### src/rtl/dsm_decimator_pkg.sv
// Shared constants and helpers for the delta-sigma CIC decimator.
package dsm_decimator_pkg;

  localparam int DEFAULT_ORDER      = 3;
  localparam int DEFAULT_DECIM_LOG2 = 6;
  localparam int DEFAULT_OUT_WIDTH  = 16;

  // Width needed to hold R**ORDER * (+/-1) without losing the sign bit,
  // plus one bit of headroom.
  function automatic int cic_acc_width(input int order, input int decim_log2);
    return 2 + order * decim_log2;
  endfunction

  // Maps a bitstream bit to +1 / -1; a target narrower than 2 bits cannot
  // represent both values, so it yields zero instead.
  function automatic logic signed [31:0] bit_to_pm1(input logic b, input int width);
    if (width < 2) begin
      return '0;
    end
    return b ? 32'sd1 : -32'sd1;
  endfunction

  // Half of one output LSB, expressed in accumulator LSBs.
  function automatic int round_offset(input int shift);
    return (shift > 0) ? (1 << (shift - 1)) : 0;
  endfunction

endpackage

### src/rtl/cic_comb_stage.sv
// One registered CIC differentiator: y = x - x(previous enabled sample).
module cic_comb_stage
  import dsm_decimator_pkg::*;
#(
  parameter int WIDTH = 20
) (
  input  logic                    aclk,
  input  logic                    arst,
  input  logic                    en,
  input  logic signed [WIDTH-1:0] x,
  output logic signed [WIDTH-1:0] y
);

  logic signed [WIDTH-1:0] r_xDly;
  logic signed [WIDTH-1:0] r_y;

  assign y = r_y;

  // On each decimated strobe, difference the new input against the last one.
  always_ff @(posedge aclk or posedge arst) begin
    if (arst) begin
      r_xDly <= '0;
      r_y    <= '0;
    end else if (en) begin
      r_y    <= x - r_xDly;
      r_xDly <= x;
    end
  end

endmodule

### src/rtl/dsm_decimator.sv
// 1-bit delta-sigma bitstream to multi-bit samples via an ORDER-stage CIC
// decimator (R = 2**DECIM_LOG2), with an AXI-Stream sample output.
// Define DSM_DECIMATOR_ROUND_EN for round-half-up with positive saturation
// (one extra pipeline cycle); otherwise the output is plain truncation.
module dsm_decimator
  import dsm_decimator_pkg::*;
#(
  parameter int ORDER      = DEFAULT_ORDER,
  parameter int DECIM_LOG2 = DEFAULT_DECIM_LOG2,
  parameter int OUT_WIDTH  = DEFAULT_OUT_WIDTH
) (
  input  logic                 aclk,
  input  logic                 arst,
  input  logic                 s_axis_data_tdata,
  input  logic                 s_axis_data_tvalid,
  output logic                 s_axis_data_tready,
  output logic [OUT_WIDTH-1:0] m_axis_data_tdata,
  output logic                 m_axis_data_tvalid,
  input  logic                 m_axis_data_tready,
  output logic                 overflow
);

  localparam int ACC_WIDTH = cic_acc_width(ORDER, DECIM_LOG2);
  localparam int SHIFT     = ACC_WIDTH - OUT_WIDTH;
`ifdef DSM_DECIMATOR_ROUND_EN
  localparam int PIPE      = ORDER + 2;
`else
  localparam int PIPE      = ORDER + 1;
`endif

  logic                        w_beat;
  logic signed [ACC_WIDTH-1:0] w_pm1;
  logic signed [ACC_WIDTH-1:0] r_integ [ORDER];
  logic [DECIM_LOG2-1:0]       r_count;
  logic                        r_strobe;
  logic [PIPE-1:0]             r_stbDly;
  logic signed [ACC_WIDTH-1:0] r_combIn;
  logic signed [ACC_WIDTH-1:0] w_comb [ORDER+1];
  logic [OUT_WIDTH-1:0]        w_result;
  logic                        w_load;
  logic [OUT_WIDTH-1:0]        r_tdata;
  logic                        r_tvalid;
  logic                        r_overflow;

  // The bitstream is never stalled; ready only drops while in reset.
  assign s_axis_data_tready = ~arst;
  assign w_beat             = s_axis_data_tvalid & s_axis_data_tready;
  assign w_pm1              = ACC_WIDTH'(bit_to_pm1(s_axis_data_tdata, ACC_WIDTH));

  // Integrator cascade, advanced only on accepted beats; wraps modulo 2**ACC_WIDTH.
  always_ff @(posedge aclk or posedge arst) begin
    if (arst) begin
      for (int k = 0; k < ORDER; k++) begin
        r_integ[k] <= '0;
      end
    end else if (w_beat) begin
      r_integ[0] <= r_integ[0] + w_pm1;
      for (int k = 1; k < ORDER; k++) begin
        r_integ[k] <= r_integ[k] + r_integ[k-1];
      end
    end
  end

  // Beat counter; the beat landing on count R-1 raises a one-cycle strobe.
  always_ff @(posedge aclk or posedge arst) begin
    if (arst) begin
      r_count  <= '0;
      r_strobe <= 1'b0;
    end else begin
      r_strobe <= w_beat && (r_count == '1);
      if (w_beat) begin
        r_count <= r_count + 1'b1;
      end
    end
  end

  // Strobe delay line: tap k enables comb stage k, the last tap loads the output.
  always_ff @(posedge aclk or posedge arst) begin
    if (arst) begin
      r_stbDly <= '0;
    end else begin
      r_stbDly <= {r_stbDly[PIPE-2:0], r_strobe};
    end
  end

  // Sample the final integrator on the edge after the strobe.
  always_ff @(posedge aclk or posedge arst) begin
    if (arst) begin
      r_combIn <= '0;
    end else if (r_strobe) begin
      r_combIn <= r_integ[ORDER-1];
    end
  end

  assign w_comb[0] = r_combIn;

  for (genvar g = 0; g < ORDER; g++) begin : gComb
    cic_comb_stage #(
      .WIDTH (ACC_WIDTH)
    ) uComb (
      .aclk (aclk),
      .arst (arst),
      .en   (r_stbDly[g]),
      .x    (w_comb[g]),
      .y    (w_comb[g+1])
    );
  end

`ifdef DSM_DECIMATOR_ROUND_EN
  localparam int ROUND_ADD = round_offset(SHIFT);

  logic signed [ACC_WIDTH:0] w_sum;
  logic signed [ACC_WIDTH:0] w_shifted;
  logic                      w_posOvf;
  logic [OUT_WIDTH-1:0]      r_rounded;

  assign w_sum     = {w_comb[ORDER][ACC_WIDTH-1], w_comb[ORDER]} + (ACC_WIDTH+1)'(ROUND_ADD);
  assign w_shifted = w_sum >>> SHIFT;
  assign w_posOvf  = !w_shifted[ACC_WIDTH] && (|w_shifted[ACC_WIDTH-1:OUT_WIDTH-1]);

  // Round half up, clamping to the largest positive code if the bump overflows.
  always_ff @(posedge aclk or posedge arst) begin
    if (arst) begin
      r_rounded <= '0;
    end else if (r_stbDly[ORDER]) begin
      r_rounded <= w_posOvf ? {1'b0, {(OUT_WIDTH-1){1'b1}}} : w_shifted[OUT_WIDTH-1:0];
    end
  end

  assign w_result = r_rounded;
  assign w_load   = r_stbDly[ORDER+1];
`else
  assign w_result = OUT_WIDTH'(w_comb[ORDER] >>> SHIFT);
  assign w_load   = r_stbDly[ORDER];
`endif

  // Output register: holds under backpressure, overwrites and flags a drop
  // if a new sample arrives while the previous one is still unaccepted.
  always_ff @(posedge aclk or posedge arst) begin
    if (arst) begin
      r_tdata    <= '0;
      r_tvalid   <= 1'b0;
      r_overflow <= 1'b0;
    end else begin
      if (w_load) begin
        r_tdata  <= w_result;
        r_tvalid <= 1'b1;
        if (r_tvalid && !m_axis_data_tready) begin
          r_overflow <= 1'b1;
        end
      end else if (r_tvalid && m_axis_data_tready) begin
        r_tvalid <= 1'b0;
      end
    end
  end

  assign m_axis_data_tdata  = r_tdata;
  assign m_axis_data_tvalid = r_tvalid;
  assign overflow           = r_overflow;

endmodule
### config.mk
export PLATFORM = asap7
export DESIGN_NAME = dsm_decimator
export DESIGN_NICKNAME = d
export VERILOG_FILES = /design/src/rtl/dsm_decimator_pkg.sv /design/src/rtl/cic_comb_stage.sv /design/src/rtl/dsm_decimator.sv
export SDC_FILE = /design/constraint.sdc
export NUM_CORES = 1
export LEC_CHECK = 0
export BUFFER_PORTS_ARGS = -buffer_cell BUFx4_ASAP7_75t_R
export CORE_UTILIZATION = 58
export CORNER = BC
export DETAILED_ROUTE_END_ITERATION = 6
export PLACE_DENSITY = 0.8
export SLEW_MARGIN = 20
export SYNTH_ARGS = -nofsm -noshare
export SYNTH_HDL_FRONTEND = slang
export SYNTH_SLANG_ARGS = --single-unit
export TNS_END_PERCENT = 50
### constraint.sdc
# times in ps, capacitances in fF
create_clock -name aclk -period 873 [get_ports aclk]
set_input_delay 174.6 -clock aclk [delete_from_list [all_inputs] [get_ports aclk]]
set_output_delay 174.6 -clock aclk [all_outputs]
set_load 1 [all_outputs]
---- Yosys cells after proc, flatten, opt, wreduce, memory -nomap -nowiden ----
Cells that the tools add are included.
operators by class
  add/sub/neg operators ................... 7
  equality and inequality tests ........... 1
  multiplexer cells ....................... 3
  bitwise gates (word level) .............. 2
  reductions and logical operators ........ 6
operators with widths
  operator             number
  $add 20x20->20       3
  $sub 20x20->20       3
  $mux 20              1
  $add 6x1->6 const B  1
  $eq 6x6->1 const B   1
  $logic_and 1x1->1    3
  $mux 1               2
  $reduce_and 2->1     1
  $reduce_bool 2->1    1
  $and 1x1->1          1
  $logic_not 1->1      1
  $not 1->1            1
word-level totals
  register bits ........................... 229
  input port bits ......................... 5
  output and inout port bits .............. 19
  logic and storage cells ................. 35

---- Longest topological paths before layout ----
Gate-level depths: netlist (run 1).
  word-level depth ........................ 3
  mapped depth ............................ 11
  gate-level depth less buffers ........... 10

---- Modules after synthesis ----
Synthesis (run 1) repeated with hierarchy kept, for this count alone.
second synthesis, totals
  cell total of the unflattened synthesis .. 1840
  area total of the unflattened synthesis .. 253.546 um^2
by module, submodules not included
  module          instances  cells each  area an instance (um^2)  seq. area each (um^2)
  cic_comb_stage  3          314         43.113                   15.163
  dsm_decimator   1          898         124.207                  41.320

---- Worst setup path before layout (run 1) ----
No wires, ideal clock.
  kind .................................... in2reg
  start ................................... input port arst
  end ..................................... register r_count[5]
  setup time .............................. 14.7 ps
  data arrival time ....................... 873.4 ps
  required time ........................... 858.3 ps
  slack ................................... -15.0 ps
  cell stages on the path ................. 6
  path buffers ............................ 0
  cells stage by stage .................... INVx1 > NAND2x1 > OR3x1 > OR2x2 > OR3x1 > XOR2x2
between the ends
  word-level cells in the longest chain between the ends .. 2
RTL lines
  element                 line                 source
  start: declaration      dsm_decimator.sv:13  input logic arst,
  $not 1->1               dsm_decimator.sv:46  assign s_axis_data_tready = ~arst;
  $and 1x1->1             dsm_decimator.sv:47  assign w_beat = s_axis_data_tvalid & s_axis_data_tready;
  end signal: assignment  dsm_decimator.sv:72  r_count <= r_count + 1'b1;
  end: declaration        dsm_decimator.sv:34  logic [DECIM_LOG2-1:0] r_count;
Every way passes these cells.
A chain may end at the register's enable or synchronous reset.

---- Worst setup path after layout (run 1) ----
  start ................................... input port arst
  end ..................................... output port s_axis_data_tready
between the ends
  word-level cells in the longest chain between the ends .. 1
RTL lines
  element           line                 source
  $not 1->1         dsm_decimator.sv:46
  end: declaration  dsm_decimator.sv:16  output logic s_axis_data_tready,
Every way passes these cells.

==> impl_metrics.py, run 1 <==
metrics = {
    "sta": {
        "slew_viol_final": 0,
        "slew_headroom": 0.291,
        "period_minus_slack_ps": 464,
        "finalSetupViolCount": 0,
        "fin_skew_ps": 6.46,
        "finalHoldViolations": 0,
        "setup_tns_ps": 0,
        "rsz0062_at_grt": "no",
        "fmax_mhz": 2160,
        "hold_ws_ps": 38.2,
        "fin_crit_sh": 0.531,
        "tightestPinTransition_ps": 227,
    },
    "pwr": {
        "peakVddDrop_mv": 3.54,
        "powerDensity_nw_per_um2": 14300,
        "cellLeakagePower_nw": 152,
        "finalPower_mw": 3.67,
    },
    "detailed_routing": {
        "drc": 0,
        "vias": 14700,
        "wl_per_cell_um": 1.87,
        "wl_m3_um": 2080,
        "wirelength_um": 3840,
        "postRouteAntennaNets": 0,
        "first_pass_iters": 4,
        "drtIter0Drc": 372,
        "m4_length_um": 256,
        "wl_m2_um": 1440,
        "via_per_inst": 7.14,
    },
    "global_route": {
        "overflow": 0,
        "grt_pass1_wl_um": 6400,
        "first_global_vias": 13700,
        "grt_usage": 0.0928,
        "grt_start_max_net_pins": 90,
    },
    "floorplan": {
        "ios": 24,
        "die_area_um2": 495,
        "fp.dieW_um": 22.2,
        "num_rows": 74,
        "core_um2": 404,
        "dieHeight_um": 22.2,
        "initial_core_util": 0.589,
    },
    "clock_tree": {
        "cts_buffers": 27,
        "ctsResizeCount": 0,
        "cts_setup_buffers": 0,
        "clock_sinks": 225,
        "clk_pin_slew_worst_paths_ps": 12,
        "htree_levels": 1,
        "root_buffer": "BUFx4",
        "insertion_delay_ps": 77,
        "cts_tree": "built",
        "cts.path.max_buffers": 3,
        "cts_hold_buf": 0,
    },
    "synthesis": {
        "netlist_top_cells_area": "DFFASRHQNx1 (36%), XNOR2x2 (9.0%), OA21x2 (7.1%)",
        "yosys.cell_types.count": 42,
        "avgSynthCellArea_um2": 0.141,
        "postSynthCellCount": 1689,
        "synth_top_cell_area_share": 0.359,
        "synthArstFlopShare": 1.00,
        "syn_area_um2": 238,
        "synth-seq-cells": 225,
        "yosysTopAreaCell": "DFFASRHQNx1",
        "synth_flop_cell": "DFFASRHQNx1",
        "yosysSeqAreaShare": 0.359,
        "yosys_warnings": 1,
    },
    "place": {
        "hpwl_um": 2800,
        "gp_congestion": 0.560,
        "port_buffers": 23,
    },
    "finish": {
        "num_antenna_cells": 0,
        "final_cell_mix": "DFFASRHQNx1 (225), TIEHIx1 (225), OA21x2 (166)",
        "layout-drive-gt1-share": 0.431,
        "syn_to_final_growth_pct": 7.70,
        "final_nets": 1896,
    },
    "setup_path": {
        "crit_arrival_ps": 289,
        "critPathLaunchType": "input pin",
        "rr_startpoint": "r_integ[40]$_DFFE_PP0P_",
        "crit_chain": "BUFx4, INVx5, BUFx4",
        "rr_endpoint": "r_integ[36]$_DFFE_PP0P_",
        "slowest_delay_ps": 40,
        "crit_top_cell": "BUFx4",
        "path_max_fanout": 84,
        "slowest_stage": "BUFx4",
        "reg2regPathDepth": 10,
        "critical-path-top-delay-family": "buffers and inverters",
        "cp.required_ps": 698,
        "worstSetupEndpointType": "output pin",
        "r2r_setup_slack_ps": 552,
        "crit_buf_inv": 3,
        "criticalPathCategory": "in2out",
    },
    "job": {
        "max-cap-violations": 0,
    },
    "min_path": {
        "worstHoldPathCells": 1,
        "hold_path.class": "reg2reg",
        "hold_end": "overflow$_DFFE_PP0P_",
        "holdCritStartpoint": "overflow$_DFFE_PP0P_",
    },
    "run_status": {
        "status": "complete, no violations",
    },
}
-- cell type report --
| class | instances | area [um^2] |
|---|---|---|
| Inverter | 144 | 6.36 |
| Tie cell | 225 | 9.84 |
| Multi-Input combinational cell | 1235 | 139 |
| Clock buffer | 48 | 7.65 |
| Sequential cell | 225 | 85.3 |
| Timing Repair Buffer | 28 | 2.90 |
| Tap cell | 148 | 4.32 |
| Fill cell | 2032 | 148 |
| Clock inverter | 1 | 0.117 |
-- per-layer routing --
layer	vias to the layer above	global-route usage	part of all wire
M1	5751	-	-
M2	8325	0.212	0.37
M3	538	0.207	0.54
M4	51	0.0163	0.067
M5	0	0.0129	0.017
M6	0	0	0
M7	-	0	0
-- worst max path at each step --
stage	to	from	cells after the start
finish	s_axis_data_tready	arst	3
global route	s_axis_data_tready	arst	3
CTS	s_axis_data_tready	arst	3
detailed placement	r_integ[55]$_DFFE_PP0P_	s_axis_data_tdata	9
global placement	r_integ[55]$_DFFE_PP0P_	s_axis_data_tdata	9
floorplan	r_count[5]$_DFFE_PP0P_	arst	6
-- through the flow --
| step | cell area (um^2) | instances | utilization | worst slack, ps |
|---|---|---|---|---|
| finish | 256 | 2054 | 0.634 | 409 |
| global route | 256 | 2054 | 0.634 | 403 |
| CTS | 256 | 2054 | 0.634 | 423 |
| detailed placement | 248 | 2005 | 0.615 | 386 |
| global placement | 248 | 2005 | 0.615 | 394 |
| floorplan | 247 | 1913 | - | 263 |
-- flip-flops by register name, summed over array words and instances, names as in the netlist --
name                flops
r_stbDly                4
r_strobe                1
r_count                 6
gComb.uComb.r_xDly     60
r_combIn               20
m_axis_data_tvalid      1
overflow                1
r_integ                60
m_axis_data_tdata      16
gComb.uComb.y          56
-- kinds of logic (layout without fill, tap and decap cells) --
group | Yosys count | after routing | synth area share
flip-flops | 225 | 225 | 0.359
AO/OA/AOI/OAI | 400 | 400 | 0.189
AND/OR/NAND/NOR | 544 | 544 | 0.206
XOR/XNOR | 232 | 232 | 0.157
other | 1 | 225 | 0.000184
adder cells (fa/ha/maj) | 59 | 59 | 0.0341
buffers and inverters | 228 | 221 | 0.0541
-- cells in the mapped netlist (15+ instances only) --
library cell,n
XNOR2x2,133
OA211x2,36
OR3x1,33
INVx1,144
BUFx2,74
AND4x1,15
AO21x1,98
OA21x2,166
MAJx2,54
OR2x2,76
OR4x1,18
AND3x1,32
DFFASRHQNx1,225
XOR2x2,85
AOI21x1,15
NAND2x1,160
NOR2x1,24
OAI21x1,19
AND2x2,165
-- report_power, final --
part	switching, mW	total [mW]	leakage, nW	internal, mW
sequential	0.289	0.936	25.9	0.647
clock	0.142	0.366	6.69	0.224
combinational	0.937	2.37	119	1.43
No activity file was read; power rests on OpenSTA's default activity.
==> inputs of run 2 (changes only) <==
--- a/config.mk
+++ b/config.mk
@@ -5,11 +5,12 @@
 export SDC_FILE = /design/constraint.sdc
 export NUM_CORES = 1
 export LEC_CHECK = 0
+export ABC_AREA = 1
 export BUFFER_PORTS_ARGS = -buffer_cell BUFx4_ASAP7_75t_R
 export CORE_UTILIZATION = 58
 export CORNER = BC
 export DETAILED_ROUTE_END_ITERATION = 6
-export PLACE_DENSITY = 0.8
+export PLACE_DENSITY = 0.79
 export SLEW_MARGIN = 20
 export SYNTH_ARGS = -nofsm -noshare
 export SYNTH_HDL_FRONTEND = slang
==> constraint.sdc (replaced) <==
# times in ps, capacitances in fF
create_clock -name aclk -period 410 [get_ports aclk]
set_input_delay 82 -clock aclk [delete_from_list [all_inputs] [get_ports aclk]]
set_output_delay 82 -clock aclk [all_outputs]
set_load 1 [all_outputs]
==> run 2 against run 1 <==
Against the previous run:
- via count rose by 9.0%
- final cell count increased by 18%
- clock power up 130%
- power up 65%
- register-to-register slack got worse by 400 ps
- critical path depth rose by 7
- count of clock-buffer cells in the layout is 2 higher
- synthesized area rose by 9.2%
- sequential power rose by 23%
==> impl_metrics.py, run 2 <==
metrics = {
    "synthesis": {
        "synthSimpleGateAreaFrac": 0.221,
        "avgSynthCellArea_um2": 0.127,
        "synth_xor_area_frac": 0.131,
        "synth_compound_area_frac": 0.226,
        "yosysSeqAreaShare": 0.329,
        "syn_area_um2": 259,
        "netlist_top_cells_area": "DFFASRHQNx1 (33%), NOR2x1 (11%), XOR2x2 (8.5%)",
        "synth.top_cells.by_count": "NOR2x1 (326), INVx1 (297), DFFASRHQNx1 (225)",
        "synth_fa_ha_area_frac": 0.0146,
        "synth_top_cell_area_share": 0.329,
        "synth_flop_cell": "DFFASRHQNx1",
        "synthArstFlopShare": 1.00,
        "yosys_warnings": 1,
        "post-synth-top-count-cell": "NOR2x1",
        "synth_comb_area_leader": "compound AO/OA/AOI/OAI gates",
        "yosysTopAreaCell": "DFFASRHQNx1",
        "yosys.cell_types.count": 39,
        "postSynthCellCount": 2044,
        "synth-seq-cells": 225,
    },
    "floorplan": {
        "die_area_um2": 536,
        "fp.dieW_um": 23.2,
        "initial_core_util": 0.584,
        "num_rows": 78,
        "core_um2": 445,
        "dieHeight_um": 23.2,
        "ios": 24,
    },
    "detailed_routing": {
        "m4_length_um": 215,
        "postRouteAntennaNets": 0,
        "wl_m2_um": 1430,
        "drc": 0,
        "wl_per_cell_um": 1.70,
        "vias": 16000,
        "wl_m3_um": 2420,
        "drtIter0Drc": 239,
        "first_pass_iters": 3,
        "via_per_inst": 6.58,
        "wirelength_um": 4140,
    },
    "clock_tree": {
        "htree_levels": 1,
        "ctsResizeCount": 0,
        "clk_pin_slew_worst_paths_ps": 12,
        "cts_buffers": 28,
        "cts_hold_buf": 0,
        "clock_sinks": 225,
        "root_buffer": "BUFx4",
        "insertion_delay_ps": 75,
        "cts_tree": "built",
        "cts.path.max_buffers": 3,
        "cts_setup_buffers": 0,
    },
    "setup_path": {
        "cp.required_ps": 470,
        "rr_startpoint": "r_integ[21]$_DFFE_PP0P_",
        "slowest_stage": "DFFASRHQNx1",
        "endpoint": "r_integ[12]$_DFFE_PP0P_",
        "reg2regPathDepth": 10,
        "crit_cells": 10,
        "crit_start": "r_integ[21]$_DFFE_PP0P_",
        "crit_top_cell": "NAND2x1",
        "path_max_fanout": 5,
        "criticalPathCategory": "reg2reg",
        "slowest_delay_ps": 60,
        "r2r_setup_slack_ps": 148,
        "critical-path-top-delay-family": "simple AND/OR/NAND/NOR gates",
        "crit_buf_inv": 2,
        "critPathLaunchType": "flip-flop",
        "crit_arrival_ps": 322,
        "rr_endpoint": "r_integ[12]$_DFFE_PP0P_",
        "crit_chain": "INVx2, FAx1, INVx1, NAND3x1, NAND2x1, NAND2x1, AOI21x1, NOR2x1, XOR2x2, AO21x1",
        "worstSetupEndpointType": "flip-flop",
    },
    "finish": {
        "syn_to_final_growth_pct": 7.47,
        "multiInputGateArea_um2": 154,
        "fill_cells": 2342,
        "num_antenna_cells": 0,
        "layout-drive-gt1-share": 0.204,
        "final_cell_mix": "NOR2x1 (326), INVx1 (296), DFFASRHQNx1 (225), TIEHIx1 (225), AO21x1 (205)",
        "final_nets": 2260,
        "ff_latch_area_um2": 85.3,
        "final_common_cell": "NOR2x1",
    },
    "pwr": {
        "cellLeakagePower_nw": 160,
        "switching_share": 0.456,
        "combPwrFrac": 0.674,
        "internal-power_mw": 3.29,
        "p_sw_mw": 2.75,
        "peakVddDrop_mv": 7.39,
        "power.share.sequential": 0.190,
        "pwr-share-clk": 0.136,
        "powerDensity_nw_per_um2": 21700,
    },
    "global_route": {
        "grt_usage": 0.0962,
        "grt_start_max_net_pins": 74,
        "overflow": 0,
        "grt_pass1_wl_um": 7070,
        "first_global_vias": 15700,
    },
    "sta": {
        "rsz0062_at_grt": "no",
        "finalHoldViolations": 0,
        "setup_tns_ps": 0,
        "hold_ws_ps": 16.7,
        "finalSetupViolCount": 0,
        "period_minus_slack_ps": 262,
        "slew_headroom": 0.334,
        "slew_viol_final": 0,
        "tightestPinTransition_ps": 213,
        "fmax_mhz": 3820,
        "fin_crit_sh": 0.639,
        "fin_skew_ps": 5.11,
    },
    "place": {
        "port_buffers": 23,
        "hpwl_um": 3290,
        "gp_congestion": 0.569,
    },
    "min_path": {
        "hold_path.class": "in2reg",
    },
    "job": {
        "max-cap-violations": 0,
    },
    "run_status": {
        "status": "complete, no violations",
    },
}
[run 2: logic make-up after synthesis]
| logic type | Yosys count |
|---|---|
| fa+ha+maj | 26 |
| xor+xnor | 211 |
| other cells | 1 |
| buf+inv | 388 |
| simple gates | 639 |
| compound gates | 554 |
| flops | 225 |
[run 2: per-layer routing]
metal / track usage / vias to the layer above / part of all wire
M3: 0.235 / 408 / 0.59
M7: 0 / - / 0
M6: 0 / 0 / 0
M1: - / 6554 / -
M4: 0.0160 / 52 / 0.052
M5: 0.0128 / 0 / 0.018
M2: 0.196 / 8971 / 0.34
[run 2: how the worst min path moves through the flow]
stage	start	endpoint	slack [ps]	cells past startpoint
after floorplan	m_axis_data_tvalid$_DFFE_PP0P_	m_axis_data_tvalid$_DFFE_PP0P_	41	1
after detailed placement	m_axis_data_tvalid$_DFFE_PP0P_	m_axis_data_tvalid$_DFFE_PP0P_	43	1
after global placement	m_axis_data_tvalid$_DFFE_PP0P_	m_axis_data_tvalid$_DFFE_PP0P_	42	1
final	m_axis_data_tready	m_axis_data_tvalid$_DFFE_PP0P_	17	2
after global routing	m_axis_data_tready	m_axis_data_tvalid$_DFFE_PP0P_	10	2
after CTS	m_axis_data_tready	m_axis_data_tvalid$_DFFE_PP0P_	11	2
[run 2: area by class of cell]
class | instances | share of cell area
inverter | 303 | 0.0479
clock inverter | 2 | 0.000523
sequential | 225 | 0.306
tap | 156 | 0.0163
timing repair buffer | 37 | 0.0130
clock buffer | 50 | 0.0295
tie | 225 | 0.0353
multi-input combinational | 1430 | 0.552
[run 2: per-stage QoR]
| stage | worst slack [ps] | cells | util | area [um^2] | total power [mW] |
|---|---|---|---|---|---|
| detailed placement | 109 | 2376 | 0.608 | 270 | 5.23 |
| finish | 148 | 2428 | 0.627 | 279 | 6.04 |
| global placement | 112 | 2376 | 0.608 | 270 | 5.17 |
| floorplan | 53.1 | 2268 | - | 269 | 4.96 |
| global route | 141 | 2428 | 0.627 | 279 | 6.27 |
| CTS | 150 | 2428 | 0.627 | 279 | 6.06 |
[run 2: power groups by stage]
stage / registers, mW / logic, mW / clock network [mW]
2_1_floorplan: 1.02 / 3.94 / 0
3_3_place_gp: 1.15 / 4.02 / 0
3_5_place_dp: 1.16 / 4.07 / 0
4_1_cts: 1.15 / 4.07 / 0.836
5_1_grt: 1.16 / 4.24 / 0.865
6_report: 1.15 / 4.07 / 0.824
==> inputs of run 3 (changes only) <==
==> constraint.sdc (replaced) <==
# times in ps, capacitances in fF
create_clock -name aclk -period 220 [get_ports aclk]
set_input_delay 44 -clock aclk [delete_from_list [all_inputs] [get_ports aclk]]
set_output_delay 44 -clock aclk [all_outputs]
set_load 1 [all_outputs]
==> run 3 against run 2 <==
Against the previous run:
- the run now ends with setup timing unresolved
- maximum frequency grew 19%
- power grew 98%
- count of clock-buffer cells in the layout is the same
- register-to-register slack lost 150 ps
- utilization grew 3.6 points
- worst hold slack lost 8.0 ps
- final area grew 5.8%
- setup slack lost 150 ps
- critical endpoint is now r_integ[39]$_DFFE_PP0P_
- largest cell class unchanged
- highest routed layer unchanged
==> impl_metrics.py, run 3 (synthesis results as in run 2) <==
metrics = {
    "detailed_routing": {
        "drtIter0Drc": 202,
        "postRouteAntennaNets": 0,
        "wirelength_um": 4410,
        "drc": 0,
        "via_per_inst": 6.51,
        "vias": 16900,
        "wl_per_cell_um": 1.69,
        "first_pass_iters": 4,
    },
    "floorplan": {
        "ios": 24,
        "num_rows": 78,
        "initial_core_util": 0.584,
        "die_area_um2": 536,
        "core_um2": 445,
        "fp.dieW_um": 23.2,
        "dieHeight_um": 23.2,
    },
    "finish": {
        "layout-drive-gt1-share": 0.262,
        "final_cell_area_um2": 295,
        "final_common_cell": "NOR2x1",
        "num_antenna_cells": 0,
        "final_cell_mix": "NOR2x1 (325), INVx1 (293), DFFASRHQNx1 (225), TIEHIx1 (225), AO21x1 (205)",
        "fin_cells": 2601,
        "syn_to_final_growth_pct": 13.6,
        "final_nets": 2433,
    },
    "sta": {
        "finalSetupViolCount": 3,
        "tightestPinTransition_ps": 146,
        "fin_skew_ps": 5.13,
        "slew_headroom": 0.543,
        "setup_tns_ps": -1.38,
        "finalHoldViolations": 0,
        "finalWorstSetupSlack_ps": -0.597,
        "slew_viol_final": 0,
        "fmax_mhz": 4530,
        "fin_crit_sh": 1.00,
        "period_minus_slack_ps": 221,
        "rsz0062_at_grt": "yes",
    },
    "place": {
        "placed_area_um2": 285,
        "hpwl_um": 3520,
        "gp_congestion": 0.544,
        "dp_cells": 2526,
        "port_buffers": 23,
    },
    "setup_path": {
        "crit_arrival_ps": 282,
        "critPathLaunchType": "flip-flop",
        "path_max_fanout": 6,
        "criticalPathCategory": "reg2reg",
        "cp.required_ps": 281,
        "worstSetupEndpointType": "flip-flop",
        "crit_start": "r_integ[46]$_DFFE_PP0P_",
        "rr_startpoint": "r_integ[46]$_DFFE_PP0P_",
    },
    "min_path": {
        "holdCritStartpoint": "s_axis_data_tvalid",
        "hold_path.class": "in2reg",
    },
    "global_route": {
        "first_global_vias": 16800,
        "overflow": 0,
        "grt_start_max_net_pins": 74,
        "grt_pass1_wl_um": 7480,
        "grt_usage": 0.102,
    },
    "clock_tree": {
        "cts.path.max_buffers": 3,
        "htree_levels": 1,
        "root_buffer": "BUFx4",
        "clk_pin_slew_worst_paths_ps": 12,
        "insertion_delay_ps": 75,
        "clock_sinks": 225,
        "cts_buffers": 28,
        "cts_tree": "built",
    },
    "job": {
        "max-cap-violations": 0,
    },
    "pwr": {
        "powerDensity_nw_per_um2": 40500,
        "finalPower_mw": 11.9,
        "cellLeakagePower_nw": 177,
        "peakVddDrop_mv": 13.1,
    },
    "run_status": {
        "violations": "setup timing",
        "status": "finished with violations",
    },
}
==> run 3: changes by cell type in the layout (fill, tap and decap cells not counted), sizes merged <==
cell  delta
BUF    +173
==> run 3: report_power, final <==
group / switching (mW) / leakage, nW / internal (mW)
clock: 0.577 / 6.96 / 0.923
sequential: 0.401 / 23.5 / 1.55
combinational: 4.33 / 147 / 4.15
==> run 3: path summary, 6_finish.rpt <==
kind                       depth (start not counted)  slack (ps)                                    end
max                                                8        -0.6                r_integ[39]$_DFFE_PP0P_
min                                                4           9                r_integ[56]$_DFFE_PP0P_
max reg2reg                                        8        -0.6                r_integ[39]$_DFFE_PP0P_
min reg2reg                                        1          46        gComb[1].uComb.y[0]$_DFFE_PP0P_
max in group asynchronous                          6         101  gComb[1].uComb.r_xDly[12]$_DFFE_PP0P_
min in group asynchronous                          5          12                r_integ[56]$_DFFE_PP0P_
==> run 3: final cells by class <==
cell class	count	area [um^2]
Clock buffer	50	7.92
Clock inverter	2	0.175
Fill cell	2283	150
Inverter	303	13.4
Multi-Input combinational cell	1430	154
Sequential cell	225	85.3
Tap cell	156	4.55
Tie cell	225	9.84
Timing Repair Buffer	210	19.8
==> run 3: timing repair <==
action,CTS,global route
gates resized for setup,0,3
setup endpoints to repair,14,33
hold buffers,6,0
hold endpoints to repair,12,0
pin swaps,14,28
setup buffers,5,12
==> run 3: per-layer routing <==
layer | up-vias | track usage | wire, um
M4 | 59 | 0.0123 | 239
M6 | 0 | 0 | 0
M7 | - | 0 | 0
M5 | 0 | 0.0142 | 83
M1 | 6901 | - | -
M2 | 9470 | 0.208 | 1500
M3 | 506 | 0.251 | 2580
==> run 3: per-stage QoR <==
step                      setup WS (ps)  hold WS (ps)  utilization
after floorplan                   -5.66          39.7            -
after global placement            -5.08          41.9        0.640
after detailed placement          -7.71          42.7        0.640
after CTS                         -1.34          5.03        0.660
after global routing              -9.44          4.14        0.663
final                            -0.597          8.71        0.663
==> run 3: worst max-delay path: stages, from the launching register on <==
cell and delay (ps):
DFFASRHQNx1 61, XNOR2x2 33, NOR2x1 17, AOI21x1 14, OAI21x1 13, AOI21x1 21, OAI21x1 12, XOR2x2 22
OAI21x1 8
